## config.mk

```make
export PLATFORM = ihp-sg13g2
export DESIGN_NAME = decode_queue
export DESIGN_NICKNAME = d
export VERILOG_FILES = /design/src/rtl/decode_queue.sv
export SDC_FILE = /design/constraint.sdc
export NUM_CORES = 1
export LEC_CHECK = 0
export BUFFER_PORTS_ARGS = -buffer_cell sg13g2_buf_2
export CAP_MARGIN = 40
export CORE_UTILIZATION = 55
export CTS_CLUSTER_DIAMETER = 60
export DETAILED_ROUTE_END_ITERATION = 10
export PLACE_DENSITY = 0.89
export REMOVE_ABC_BUFFERS = 1
export SLEW_MARGIN = 20
export SYNTH_ARGS = -nofsm -noshare
export SYNTH_HDL_FRONTEND = slang
export SYNTH_SLANG_ARGS = --single-unit
```

## constraint.sdc

```tcl
create_clock -name clk -period 4 [get_ports clk]
set_input_delay 0.8 -clock clk [delete_from_list [all_inputs] [get_ports clk]]
set_output_delay 0.8 -clock clk [all_outputs]
set_load 0.02 [all_outputs]
```

## src/rtl/decode_queue.sv

```systemverilog
// RV32 decode stage feeding a DEPTH-entry valid/ready queue between fetch and rename.
// Each entry holds the PC, decoded control fields and an illegal flag; outputs read 0 while empty.
module decode_queue #(
  parameter int PC_WIDTH  = 12,
  parameter int DEPTH     = 4,
  parameter int CNT_WIDTH = $clog2(DEPTH) + 1
) (
  input  logic                 clk,
  input  logic                 rst,
  input  logic                 flush,
  input  logic                 in_valid,
  output logic                 in_ready,
  input  logic [PC_WIDTH-1:0]  in_pc,
  input  logic [31:0]          in_instr,
  output logic                 out_valid,
  input  logic                 out_ready,
  output logic [PC_WIDTH-1:0]  out_pc,
  output logic [6:0]           out_c_sig,
  output logic [2:0]           out_alu_sig,
  output logic [31:0]          out_imm,
  output logic [4:0]           out_rd,
  output logic [4:0]           out_rs1,
  output logic [4:0]           out_rs2,
  output logic                 out_illegal,
  output logic [CNT_WIDTH-1:0] count
);

  localparam int PTR_WIDTH = $clog2(DEPTH);
  localparam logic [CNT_WIDTH-1:0] DEPTH_CNT = CNT_WIDTH'(DEPTH);

  localparam logic [6:0] OP_R     = 7'b0110011;
  localparam logic [6:0] OP_I     = 7'b0010011;
  localparam logic [6:0] OP_LOAD  = 7'b0000011;
  localparam logic [6:0] OP_STORE = 7'b0100011;
  localparam logic [6:0] OP_LUI   = 7'b0110111;

  localparam logic [2:0] ALU_ADD = 3'b000;
  localparam logic [2:0] ALU_SLL = 3'b001;
  localparam logic [2:0] ALU_SRL = 3'b010;
  localparam logic [2:0] ALU_XOR = 3'b011;
  localparam logic [2:0] ALU_OR  = 3'b100;
  localparam logic [2:0] ALU_AND = 3'b101;

  typedef struct packed {
    logic [PC_WIDTH-1:0] pc;
    logic [6:0]          c_sig;
    logic [2:0]          alu;
    logic [31:0]         imm;
    logic [4:0]          rd;
    logic [4:0]          rs1;
    logic [4:0]          rs2;
    logic                illegal;
  } entry_t;

  // ---------------- decode ----------------
  logic [6:0]  opcode;
  logic [2:0]  funct3;
  logic [31:0] imm_i;
  logic [31:0] imm_s;
  logic [31:0] imm_u;

  assign opcode = in_instr[6:0];
  assign funct3 = in_instr[14:12];
  assign imm_i  = {{20{in_instr[31]}}, in_instr[31:20]};
  assign imm_s  = {{20{in_instr[31]}}, in_instr[31:25], in_instr[11:7]};
  assign imm_u  = {{12{in_instr[31]}}, in_instr[31:12]};

  logic        dec_legal;
  logic [6:0]  dec_c_sig;
  logic [2:0]  dec_alu;
  logic [31:0] dec_imm;
  logic [4:0]  dec_rd;
  logic [4:0]  dec_rs1;
  logic [4:0]  dec_rs2;
  entry_t      dec_entry;

  always_comb begin
    dec_legal = 1'b0;
    dec_c_sig = '0;
    dec_alu   = ALU_ADD;
    dec_imm   = '0;
    dec_rd    = in_instr[11:7];
    dec_rs1   = in_instr[19:15];
    dec_rs2   = in_instr[24:20];
    case (opcode)
      OP_R: begin
        dec_c_sig = 7'b1000000;
        case (funct3)
          3'b000: begin dec_alu = ALU_ADD; dec_legal = 1'b1; end
          3'b100: begin dec_alu = ALU_XOR; dec_legal = 1'b1; end
          3'b101: begin dec_alu = ALU_SRL; dec_legal = 1'b1; end
          default: ;
        endcase
      end
      OP_I: begin
        dec_c_sig = 7'b1100000;
        dec_imm   = imm_i;
        dec_rs2   = '0;
        case (funct3)
          3'b000: begin dec_alu = ALU_ADD; dec_legal = 1'b1; end
          3'b110: begin dec_alu = ALU_OR;  dec_legal = 1'b1; end
          3'b101: begin dec_alu = ALU_SRL; dec_legal = 1'b1; end
          3'b111: begin dec_alu = ALU_AND; dec_legal = 1'b1; end
          default: ;
        endcase
      end
      OP_LOAD: begin
        dec_imm = imm_i;
        dec_rs2 = '0;
        case (funct3)
          3'b000: begin dec_c_sig = 7'b1101011; dec_legal = 1'b1; end
          3'b010: begin dec_c_sig = 7'b1101010; dec_legal = 1'b1; end
          default: ;
        endcase
      end
      OP_STORE: begin
        dec_imm = imm_s;
        dec_rd  = '0;
        case (funct3)
          3'b000: begin dec_c_sig = 7'b0100101; dec_legal = 1'b1; end
          3'b010: begin dec_c_sig = 7'b0100100; dec_legal = 1'b1; end
          default: ;
        endcase
      end
      OP_LUI: begin
        dec_c_sig = 7'b1100000;
        dec_alu   = ALU_SLL;
        dec_imm   = imm_u;
        dec_rs1   = '0;
        dec_rs2   = '0;
        dec_legal = 1'b1;
      end
      default: ;
    endcase
  end

  // Unsupported instructions keep only their PC so the consumer can raise the trap.
  always_comb begin
    dec_entry    = '0;
    dec_entry.pc = in_pc;
    if (dec_legal) begin
      dec_entry.c_sig = dec_c_sig;
      dec_entry.alu   = dec_alu;
      dec_entry.imm   = dec_imm;
      dec_entry.rd    = dec_rd;
      dec_entry.rs1   = dec_rs1;
      dec_entry.rs2   = dec_rs2;
    end else begin
      dec_entry.illegal = 1'b1;
    end
  end

  // ---------------- queue ----------------
  logic [PTR_WIDTH-1:0] wr_ptr_reg, wr_ptr_next;
  logic [PTR_WIDTH-1:0] rd_ptr_reg, rd_ptr_next;
  logic [CNT_WIDTH-1:0] count_reg, count_next;
  logic                 push;
  logic                 pop;
  logic [DEPTH-1:0]     wr_en;
  entry_t               mem [DEPTH];
  entry_t               head;

  // Ready depends only on occupancy, so a full queue never accepts a push-through.
  assign in_ready  = (count_reg < DEPTH_CNT);
  assign out_valid = (count_reg != '0);
  assign push      = in_valid & in_ready;
  assign pop       = out_valid & out_ready;
  assign count     = count_reg;

  always_comb begin
    wr_ptr_next = wr_ptr_reg;
    rd_ptr_next = rd_ptr_reg;
    count_next  = count_reg;
    if (flush) begin
      wr_ptr_next = '0;
      rd_ptr_next = '0;
      count_next  = '0;
    end else begin
      if (push) wr_ptr_next = wr_ptr_reg + PTR_WIDTH'(1);
      if (pop)  rd_ptr_next = rd_ptr_reg + PTR_WIDTH'(1);
      if (push && !pop)      count_next = count_reg + CNT_WIDTH'(1);
      else if (pop && !push) count_next = count_reg - CNT_WIDTH'(1);
    end
  end

  always_ff @(posedge clk) begin
    if (rst) begin
      wr_ptr_reg <= '0;
      rd_ptr_reg <= '0;
      count_reg  <= '0;
    end else begin
      wr_ptr_reg <= wr_ptr_next;
      rd_ptr_reg <= rd_ptr_next;
      count_reg  <= count_next;
    end
  end

  for (genvar gi = 0; gi < DEPTH; gi++) begin : g_wr_en
    assign wr_en[gi] = push && (wr_ptr_reg == PTR_WIDTH'(gi));
  end

  // Storage is never cleared; emptiness masks stale contents at the output.
  always_ff @(posedge clk) begin
    for (int i = 0; i < DEPTH; i++) begin
      if (wr_en[i]) mem[i] <= dec_entry;
    end
  end

  always_comb begin
    head = '0;
    if (out_valid) head = mem[rd_ptr_reg];
  end

  assign out_pc      = head.pc;
  assign out_c_sig   = head.c_sig;
  assign out_alu_sig = head.alu;
  assign out_imm     = head.imm;
  assign out_rd      = head.rd;
  assign out_rs1     = head.rs1;
  assign out_rs2     = head.rs2;
  assign out_illegal = head.illegal;

endmodule

```

==> results of run 1 <==
[critical path, delay by kind of cell (launching register included)]
family / cells / cell delay [ps]
and+or+nand+nor: 1 / 100
buffers and inverters: 3 / 880
muxes: 1 / 340
DFF: 1 / 290
[final cells by class]
type / instances / area share, %
Inverter: 26 / 0.587
Multi-Input combinational cell: 655 / 32.6
Clock inverter: 3 / 0.0953
Sequential cell: 233 / 46.1
Clock buffer: 41 / 6.72
Tie cell: 234 / 6.86
Timing Repair Buffer: 209 / 7.02
[power by group through the flow]
stage | combinational, mW | sequential (mW) | clock [mW]
6_report | 0.268 | 3.31 | 2.03
5_1_grt | 0.293 | 3.32 | 2.11
4_1_cts | 0.261 | 3.31 | 2.03
3_5_place_dp | 0.258 | 3.34 | 0
3_3_place_gp | 0.251 | 3.33 | 0
2_1_floorplan | 0.174 | 3.33 | 0
[synthesized netlist by cell type (2+ instances only)]
cell type and count:
dfrbpq_1 233, o21ai_1 144, nand2_1 141, and2_1 100
buf_1 56, mux4_1 56, mux2_1 49, a21o_1 34
buf_2 25, inv_1 24, nand3_1 21, nor2_1 21
a21oi_1 18, buf_8 14, buf_4 12, nand2b_1 10
nand3b_1 7, nand4_1 6, a221oi_1 5, a22oi_1 5
and4_1 5, and3_1 3, buf_16 3, nand2_2 3
nor2_2 3, nor2b_1 3, nor3_1 3, nor3_2 3
nor4_2 3, or2_1 3, or3_1 3, xnor2_1 3
inv_2 2, xor2_1 2
[how the worst max path moves through the flow]
stage | startpoint | to | slack (ps) | cells past startpoint
floorplan | register | out_imm[19] | 230 | 2
global placement | in_valid | mem[1][30]$_DFFE_PP_ | 1620 | 8
detailed placement | in_instr[5] | mem[3][18]$_DFFE_PP_ | 1550 | 9
CTS | register | out_rs2[3] | 1270 | 5
global route | register | out_rs2[3] | 1180 | 5
finish | register | out_imm[6] | 1290 | 5
[cell families after synthesis]
| family | after synthesis | synth area share [%] |
|---|---|---|
| and+or+nand+nor | 339 | 14.1 |
| AOI/OAI and AO/OA | 206 | 9.70 |
| xor gates and xnor gates | 5 | 0.347 |
| other | 2 | 0.0694 |
| DFF | 233 | 54.6 |
| buffers and inverters | 136 | 6.78 |
| muxes | 105 | 14.5 |
[layer usage]
metal / vias up / GRT usage, % / share of wire [%]
Metal4: 5 / 0.546 / 6.5
Metal3: 400 / 15.4 / 41
Metal5: - / 0 / 0.028
Metal1: 4297 / - / -
Metal2: 4007 / 27.8 / 53
[per-stage QoR]
step | total power, mW | std cells
floorplan | 3.50 | 1148
global placement | 3.58 | 1357
detailed placement | 3.59 | 1357
CTS | 5.60 | 1401
global route | 5.73 | 1401
finish | 5.61 | 1401
==> metrics, run 1 <==
Setup Slack @ Placement 1550 ps; Cell Area, Synth 20900 µm²; kind of critical path register to output port; total Metal3 wirelength after detailed routing 17300 µm; portion of total power attributed to the clock network 36.2%; RR Startpoint count[2]$_SDFFE_PP0P_; longest individual stage delay on the worst path 440 ps; flip-flop and latch area 11400 µm²; clock tree root driver cell buf_8; height of the die 230 µm; Endpoint, Worst Hold mem[2][25]$_DFFE_PP_; critical register-to-register path endpoint mem[0][31]$_DFFE_PP_; global route overflow 0; Final period util 67.7%; hold path startpoint mem[2][25]$_DFFE_PP_; Top Ports 124; min cycle time layout 2710 ps; fraction of final layout cells with drive strength greater than 1 12.8%; clock sinks 233; dpl hpwl 32100 µm; clock skew 4.05 ps; share of the yosys chip area belonging to registers 54.6%; flop2flop setup slack 2140 ps; wire length after detailed routing 42600 µm; total of flip-flops plus latches after synthesis 233; detailed-routing wirelength on Metal2 22500 µm; number of CTS-inserted buffers 39; part of the total power dissipated in sequential elements 59.0%; number of nets in the layout 1447; main area contributors after synthesis dfrbpq_1 55%, mux4_1 10%, o21ai_1 6.2%; result of the run completed; slew at the pin with the worst max-slew slack 622 ps; final core utilization 66.0%; Clock Pin Slew Worst Setup and Hold Paths 30 ps; routability congestion estimate 0.508; number of cells traversed by the worst register-to-register path 6; Core Area 37500 µm²; top library cells by usage in the layout, fill and taps aside 233 x dfrbpq_1, 233 x tiehi, 144 x o21ai_1; Critical Path Slowest Stage Cell buf_1; worst relative slew slack 75.2%; TritonCTS clock tree done; wire per inst 30.4 µm; top cell type by total area after synthesis dfrbpq_1; syn avg cell area 20.4 µm²; Tap Count 0; top cell type's share of synthesized area 54.6%; wire length of the first global-routing pass 65000 µm; post-DR vias/cell 6.22; most repeated library cell on the critical path buf_1; portion of total power attributed to combinational logic 4.8%; flip-flop count of the largest register, all copies and words added 224; WP data arrival 1910 ps; Synth cell types 37; Post-CTS Hold Buffers 0; primary flip-flop cell chosen by synthesis mapping dfrbpq_1; amount of wire on Metal4 after detailed routing 2760 µm; antenna diode count 0; Psw 0.880 mW; Max-cap violations 0; DP Area 23100 µm²; Placement Rows 51; category of the worst setup path capture point output port; number of fill cells in the layout 1658; Routed Antenna Nets 0; Port Buffers 122; die span in x 230 µm; clock insertion delay at the later pin of the skew report 290 ps; area grow syn2layout 18.3%; smallest setup slack after layout 1290 ps; number of H-tree levels 3; Die Area 52900 µm²; largest fanout of any net on the critical path 8; fmax 369 MHz; unrepaired setup endpoints after global routing no; initial cell density of the core 55.8%; max-slew violation total from the final report 0; DR iter-0 viols 569; Resize count post-CTS 0; gate count after technology mapping 1026; Max Buffers Root-to-Sink 3; remaining design rule violation count 0; smallest hold slack 280 ps; Final Instance Area 24700 µm²; total area of multi-input combinational cells 8070 µm²; initial antenna violation count 0; via count of the routed design 8709; Crit path required time 3200 ps; cell-by-cell trace of the critical path buf_1 -> buf_1 -> mux4_1 -> and2_1 -> buf_2; overall track demand over capacity in global routing 10.6%; pins over their fanout limit 0; number of instances on the worst hold path 2; count of endpoints failing hold in the final timing report 0; kind of launch point of the worst setup path register; router iterations before antenna repair 5; power density relative to cell area 227 nW/µm²; VDD IR max 3520 µV; Net Sw Frac 15.7%; number of warnings reported in the yosys synthesis log 1; setup_tns 0 ps; Hold/Removal Path Class register to register; vias in the first global route 8916; Setup violations, final 0; pin count of the biggest net entering global routing 9; count of buffers added by post-CTS timing repair for setup 0; cell-internal power 4.73 mW; leakage power total 972 nW
Power figures use the tool's default switching activity.
==> run 2, diff against run 1 <==
==> constraint.sdc (replaced) <==
create_clock -name clk -period 2.7 [get_ports clk]
set_input_delay 0.54 -clock clk [delete_from_list [all_inputs] [get_ports clk]]
set_output_delay 0.54 -clock clk [all_outputs]
set_load 0.02 [all_outputs]
==> run 2 against run 1 <==
  * Via count down 1.9%
  * Routed wire length is 1.6% lower
  * Global-route usage decreased by 0.22 points
  * Critical path depth unchanged
  * Die area is the same
  * Sequential share of layout area fell by 0.19 points
==> metrics, run 2 (synthesis gave the netlist of run 1 again) <==
total area of multi-input combinational cells 8070 µm² (unchanged); DR iter-0 viols 589 (was 569); Port Buffers 122 (unchanged); Routed Antenna Nets 0 (unchanged); min cycle time layout 2180 ps; Max Buffers Root-to-Sink 3 (unchanged); Top Ports 124 (unchanged); wire length after detailed routing 41900 µm (was 42600 µm); Clock Pin Slew Worst Setup and Hold Paths 20 ps (was 30 ps); number of cells traversed by the worst register-to-register path 6 (unchanged); delay-heaviest family, CP buffers and inverters (unchanged); die span in x 230 µm (unchanged); kind of critical path register to output port (unchanged); pins over their fanout limit 0 (unchanged); Power, Total 8.30 mW (was 5.61 mW); RR Startpoint count[2]$_SDFFE_PP0P_ (unchanged); initial cell density of the core 55.8% (unchanged); Tap Count 0 (unchanged); clock tree root driver cell buf_8 (unchanged); via count of the routed design 8540 (was 8709); Max-cap violations 0 (unchanged); setup_tns 0 ps (unchanged); number of nets in the layout 1458 (was 1447); DP Area 23200 µm² (was 23100 µm²); result of the run completed (unchanged); clock skew 8.63 ps (was 4.05 ps); vias in the first global route 8739 (was 8916); area grow syn2layout 18.8% (was 18.3%); count of endpoints failing hold in the final timing report 0 (unchanged); clock sinks 233 (unchanged); TritonCTS clock tree done (unchanged); top library cells by usage in the layout, fill and taps aside 233 x dfrbpq_1, 233 x tiehi, 144 x o21ai_1 (unchanged); worst relative slew slack 79.9% (was 75.2%); max-slew violation total from the final report 0 (unchanged); slew at the pin with the worst max-slew slack 504 ps (was 622 ps); most repeated library cell on the critical path buf_1 (unchanged); largest fanout of any net on the critical path 8 (unchanged); overall track demand over capacity in global routing 10.4% (was 10.6%); remaining design rule violation count 0 (unchanged); category of the worst setup path capture point output port (unchanged); unrepaired setup endpoints after global routing no (unchanged); Die Area 52900 µm² (unchanged); Core Area 37500 µm² (unchanged); Placement Rows 51 (unchanged); post-DR vias/cell 6.04 (was 6.22); leakage power total 956 nW (was 972 nW); kind of launch point of the worst setup path register (unchanged); Crit path required time 2160 ps (was 3200 ps); number of CTS-inserted buffers 39 (unchanged); number of instances on the worst hold path 2 (unchanged); VDD IR max 7530 µV (was 3520 µV); count of buffers added by post-CTS timing repair for setup 0 (unchanged); critical register-to-register path endpoint mem[0][30]$_DFFE_PP_ (was mem[0][31]$_DFFE_PP_); number of H-tree levels 3 (unchanged); fmax 460 MHz; Resize count post-CTS 0 (unchanged); routability congestion estimate 0.514 (was 0.508); antenna diode count 0 (unchanged); wire length of the first global-routing pass 63700 µm (was 65000 µm); Critical Path Slowest Stage Cell buf_1 (unchanged); Setup violations, final 0 (unchanged); flip-flop count of the largest register, all copies and words added 224 (unchanged); dpl hpwl 31800 µm (was 32100 µm); cell-by-cell trace of the critical path buf_1 -> buf_1 -> mux4_1 -> and2_1 -> buf_2 (unchanged); router iterations before antenna repair 5 (unchanged); flip-flop and latch area 11400 µm² (unchanged); number of buffer and inverter instances along the worst setup path 3 (unchanged); Post-CTS Hold Buffers 0 (unchanged); Hold/Removal Path Class register to register (unchanged); longest individual stage delay on the worst path 330 ps (was 440 ps); wire per inst 29.6 µm (was 30.4 µm); number of fill cells in the layout 1689 (was 1658); flop2flop setup slack 840 ps (was 2140 ps); hold path startpoint mem[2][24]$_DFFE_PP_ (was mem[2][25]$_DFFE_PP_); power density relative to cell area 334 nW/µm² (was 227 nW/µm²); clock insertion delay at the later pin of the skew report 290 ps (about the same); global route overflow 0 (unchanged); initial antenna violation count 0 (unchanged); Final Instance Area 24800 µm² (was 24700 µm²); Endpoint, Worst Hold mem[2][24]$_DFFE_PP_ (was mem[2][25]$_DFFE_PP_); WP data arrival 1640 ps (was 1910 ps); height of the die 230 µm (unchanged); pin count of the biggest net entering global routing 9 (unchanged); Final period util 80.6%; fraction of final layout cells with drive strength greater than 1 13.2% (was 12.8%)
==> run 2: cell types whose count changed in the layout (fill, tap and decap cells not counted) <==
cell / change
buf_4: +1
buf_2: +5
inv_4: -1
inv_2: +2
buf_1: +5
==> run 2: routing by layer <==
layer / wire length, µm / vias to the layer above / track usage, %
Metal1: - / 4304 / -
Metal2: 23300 / 3981 / 27.5
Metal3: 17300 / 253 / 15.3
Metal4: 1320 / 2 / 0.0497
Metal5: 16 / - / 0
==> run 2: cell type report <==
type                            instances  share of cell area, %
Clock buffer                           41                   6.70
Clock inverter                          4                  0.110
Inverter                               26                  0.584
Multi-Input combinational cell        655                   32.5
Sequential cell                       233                   45.9
Tie cell                              234                   6.83
Timing Repair Buffer                  220                   7.38
==> run 2: worst reg2reg max path, stage by stage, from the launching register on <==
cell      delay [ps]
dfrbpq_1         230
inv_1             60
nand2_1          120
nor3_1           410
nand3_1          510
buf_1            250
o21ai_1          130
==> run 2: where the power goes <==
group,switching [mW],internal (mW)
Sequential,0.0548,4.86
Clock,1.02,1.97
Combinational,0.222,0.177
Total,1.30,7.00
==> run 2: metrics by stage <==
step	utilization [%]	instances	setup WS, ps	hold WS, ps
global route	66.3	1413	419	294
floorplan	-	1148	-806	262
detailed placement	61.8	1368	552	276
global placement	61.8	1368	625	271
CTS	66.3	1413	495	283
finish	66.3	1413	524	279
==> run 2: how the worst max path moves through the flow <==
stage | startpoint | endpoint | slack [ps] | cells past startpoint
2_1_floorplan | register | out_imm[19] | -810 | 2
3_3_place_gp | in_valid | mem[0][33]$_DFFE_PP_ | 620 | 6
3_5_place_dp | in_valid | mem[0][30]$_DFFE_PP_ | 550 | 6
4_1_cts | register | out_pc[6] | 490 | 5
5_1_grt | register | out_pc[10] | 420 | 5
6_report | register | out_pc[6] | 520 | 5
==> run 3, diff against run 2 <==
--- a/config.mk
+++ b/config.mk
@@ -5,12 +5,13 @@
 export SDC_FILE = /design/constraint.sdc
 export NUM_CORES = 1
 export LEC_CHECK = 0
+export ABC_AREA = 1
 export BUFFER_PORTS_ARGS = -buffer_cell sg13g2_buf_2
 export CAP_MARGIN = 40
-export CORE_UTILIZATION = 55
+export CORE_UTILIZATION = 54
 export CTS_CLUSTER_DIAMETER = 60
 export DETAILED_ROUTE_END_ITERATION = 10
-export PLACE_DENSITY = 0.89
+export PLACE_DENSITY = 0.91
 export REMOVE_ABC_BUFFERS = 1
 export SLEW_MARGIN = 20
 export SYNTH_ARGS = -nofsm -noshare
==> constraint.sdc (replaced) <==
create_clock -name clk -period 1.8 [get_ports clk]
set_input_delay 0.36 -clock clk [delete_from_list [all_inputs] [get_ports clk]]
set_output_delay 0.36 -clock clk [all_outputs]
set_load 0.02 [all_outputs]
==> run 3 against run 2 <==
  * Utilization up 2.7 points
  * Flip-flop and latch count unchanged
  * Hold slack worse by 35 ps
  * Setup slack worse by 490 ps
  * Clock-buffer cell count up 1
  * Largest cell class unchanged
  * Clock skew down 1.0 ps
==> metrics, run 3 <==
compound-gate portion of the synthesized area 17.2% (was 9.70%); count of buffers added by post-CTS timing repair for setup 0 (unchanged); Cell Area, Synth 21900 µm² (was 20900 µm²); share of the yosys chip area belonging to registers 52.1% (was 54.6%); DP Area 25300 µm² (was 23200 µm²); main area contributors after synthesis dfrbpq_1 52%, o21ai_1 9.4%, nand3_1 7.9% (was dfrbpq_1 55%, mux4_1 10%, o21ai_1 6.2%); cell-by-cell trace of the critical path inv_4 -> buf_8 -> buf_8 -> buf_8 -> buf_1 -> o21ai_1 -> a21oi_1 -> buf_2 (was buf_1 -> buf_1 -> mux4_1 -> and2_1 -> buf_2); share of cell area taken by muxes after synthesis 0.331% (was 14.5%); Endpoint, Worst Hold mem[2][66]$_DFFE_PP_ (was mem[2][24]$_DFFE_PP_); initial antenna violation count 0 (unchanged); kind of launch point of the worst setup path register (unchanged); DR iter-0 viols 1063 (was 589); height of the die 236 µm (was 230 µm); top library cells by usage in the layout, fill and taps aside 233 x tiehi, 231 x dfrbpq_1, 226 x o21ai_1 (was 233 x dfrbpq_1, 233 x tiehi, 144 x o21ai_1); Clock Pin Slew Worst Setup and Hold Paths 30 ps (was 20 ps); area grow syn2layout 24.6% (was 18.8%); max-slew violation total from the final report 0 (unchanged); cell with the most instances after synthesis dfrbpq_1 (unchanged); Placement Rows 52 (was 51); primary flip-flop cell chosen by synthesis mapping dfrbpq_1 (unchanged); VDD IR max 10400 µV (was 7530 µV); hold path startpoint in_pc[8] (was mem[2][24]$_DFFE_PP_); clock tree root driver cell buf_8 (unchanged); smallest setup slack after layout 32.4 ps (was 524 ps); Max Buffers Root-to-Sink 3 (unchanged); Post-CTS Hold Buffers 0 (unchanged); Core Area 39500 µm² (was 37500 µm²); total of flip-flops plus latches after synthesis 233 (unchanged); Setup violations, final 0 (unchanged); wire per inst 26.0 µm (was 29.6 µm); min cycle time layout 1770 ps; critical register-to-register path endpoint mem[0][6]$_DFFE_PP_ (was mem[0][30]$_DFFE_PP_); RR Startpoint count[2]$_SDFFE_PP0P_ (unchanged); Tap Count 0 (unchanged); number of CTS-inserted buffers 41 (was 39); flip-flop count of the largest register, all copies and words added 224 (unchanged); gate count after technology mapping 1483 (was 1026); category of the worst setup path capture point output port (unchanged); syn avg cell area 14.8 µm² (was 20.4 µm²); clock insertion delay at the later pin of the skew report 300 ps (was 290 ps); pins over their fanout limit 0 (unchanged); post-synthesis simple-gate area fraction 19.6% (was 14.1%); Routed Antenna Nets 0 (unchanged); Final period util 98.2%; number of nets in the layout 2012 (was 1458); leakage power total 969 nW (was 956 nW); clock skew 7.59 ps (was 8.63 ps); main combinational cell family by area after synthesis simple AND/OR/NAND/NOR gates (was multiplexers); most repeated library cell on the critical path buf_8 (was buf_1); Die Area 55900 µm² (was 52900 µm²); kind of critical path register to output port (unchanged); initial cell density of the core 55.4% (was 55.8%); largest fanout of any net on the critical path 8 (unchanged); clock sinks 233 (unchanged); power density relative to cell area 489 nW/µm² (was 334 nW/µm²); result of the run completed (unchanged); flop2flop setup slack 240 ps (was 840 ps); via count of the routed design 11800 (was 8540); XOR/XNOR share of the synthesized area 0.199% (was 0.347%); number of warnings reported in the yosys synthesis log 1 (unchanged); longest individual stage delay on the worst path 220 ps (was 330 ps); number of cells traversed by the worst register-to-register path 8 (was 6); number of H-tree levels 3 (unchanged); remaining design rule violation count 0 (unchanged); worst relative slew slack 75.0% (was 79.9%); pin count of the biggest net entering global routing 9 (unchanged); Port Buffers 122 (unchanged); most numerous cell types in the synthesized netlist 233 x dfrbpq_1, 226 x o21ai_1, 191 x nand3_1, 186 x a21oi_1, 179 x inv_1 (was 233 x dfrbpq_1, 144 x o21ai_1, 141 x nand2_1, 100 x and2_1); Setup Slack @ Placement -74.9 ps (was 552 ps); global route overflow 0 (unchanged); Max-cap violations 0 (unchanged); Final Instance Area 27300 µm² (was 24800 µm²); router iterations before antenna repair 5 (unchanged); Hold/Removal Path Class input port to register (was register to register); Crit path required time 1440 ps (was 2160 ps); count of endpoints failing hold in the final timing report 0 (unchanged); wire length of the first global-routing pass 77600 µm (was 63700 µm); slew at the pin with the worst max-slew slack 626 ps (was 504 ps); number of instances on the worst hold path 3 (was 2); TritonCTS clock tree done (unchanged); fraction of final layout cells with drive strength greater than 1 13.6% (was 13.2%); antenna diode count 0 (unchanged); Critical Path Slowest Stage Cell dfrbpq_2 (was buf_1); routability congestion estimate 0.499 (was 0.514); WP data arrival 1410 ps (was 1640 ps); die span in x 236 µm (was 230 µm); post-DR vias/cell 6.00 (was 6.04); top cell type's share of synthesized area 52.1% (was 54.6%); vias in the first global route 11400 (was 8739); top cell type by total area after synthesis dfrbpq_1 (unchanged); dpl hpwl 37700 µm (was 31800 µm); Synth cell types 27 (was 37); Top Ports 124 (unchanged); most common library cell in the layout ignoring fill and taps tiehi; fmax 566 MHz; wire length after detailed routing 51300 µm (was 41900 µm); overall track demand over capacity in global routing 11.8% (was 10.4%)
## run 3: cell families (layout without fill, tap and decap cells)
group / count (synthesis) / count (layout)
simple gates: 514 / 514
compound gates: 415 / 415
buf+inv: 312 / 567
flops: 233 / 233
mux: 4 / 4
xor+xnor: 3 / 3
other cells: 2 / 234
## run 3: critical path: cells and delay by family, from the launching register on
kind	cells	cell delay [ps]
buffers and inverters	6	560
flip-flops	1	220
AO/OA/AOI/OAI	2	330
## run 3: through the flow
step	hold WS [ps]	TNS [ps]	utilization [%]	power (mW)	instances
2_1_floorplan	266	-557760	-	8.25	1585
3_3_place_gp	277	0	63.8	8.61	1918
3_5_place_dp	282	-680	63.9	8.68	1920
4_1_cts	219	0	68.5	13.3	1970
5_1_grt	205	-99.1	69.0	13.7	1970
6_report	244	0	69.0	13.3	1970
## run 3: how the worst max path moves through the flow
| stage | start | endpoint | depth (start not counted) |
|---|---|---|---|
| after floorplan | register | out_imm[19] | 4 |
| after global placement | in_instr[0] | mem[1][27]$_DFFE_PP_ | 10 |
| after detailed placement | in_valid | mem[0][62]$_DFFE_PP_ | 11 |
| after CTS | register | out_imm[18] | 8 |
| after global routing | register | out_imm[7] | 8 |
| final | register | out_imm[7] | 8 |
## run 3: what timing repair did
item | in CTS | in global routing
setup endpoints to repair | 63 | 61
pin swaps | 0 | 3
gates resized for setup | 25 | 38
## run 3: area by class of cell
cell class	count	area, µm²
clock inverters	8	65.3
repair buffers	335	3170
clock buffers	42	1690
flip-flops and latches	233	11400
multi-input cells	936	8230
tie cells	234	1700
fillers	1748	12200
inverters	182	1010
## run 3: layer usage
| layer | share of wire (%) | routed length [µm] | GRT usage [%] | up-vias |
|---|---|---|---|---|
| Metal5 | 0.078 | 40 | 0 | - |
| Metal4 | 8.8 | 4510 | 0.938 | 12 |
| Metal3 | 40 | 20500 | 16.7 | 660 |
| Metal2 | 51 | 26200 | 30.8 | 5377 |
| Metal1 | - | - | - | 5773 |
## run 3: report_power, final
part	internal, mW	switching, mW
registers	7.50	0.117
logic	0.407	0.681
clock network	3.01	1.61
total	10.9	2.40
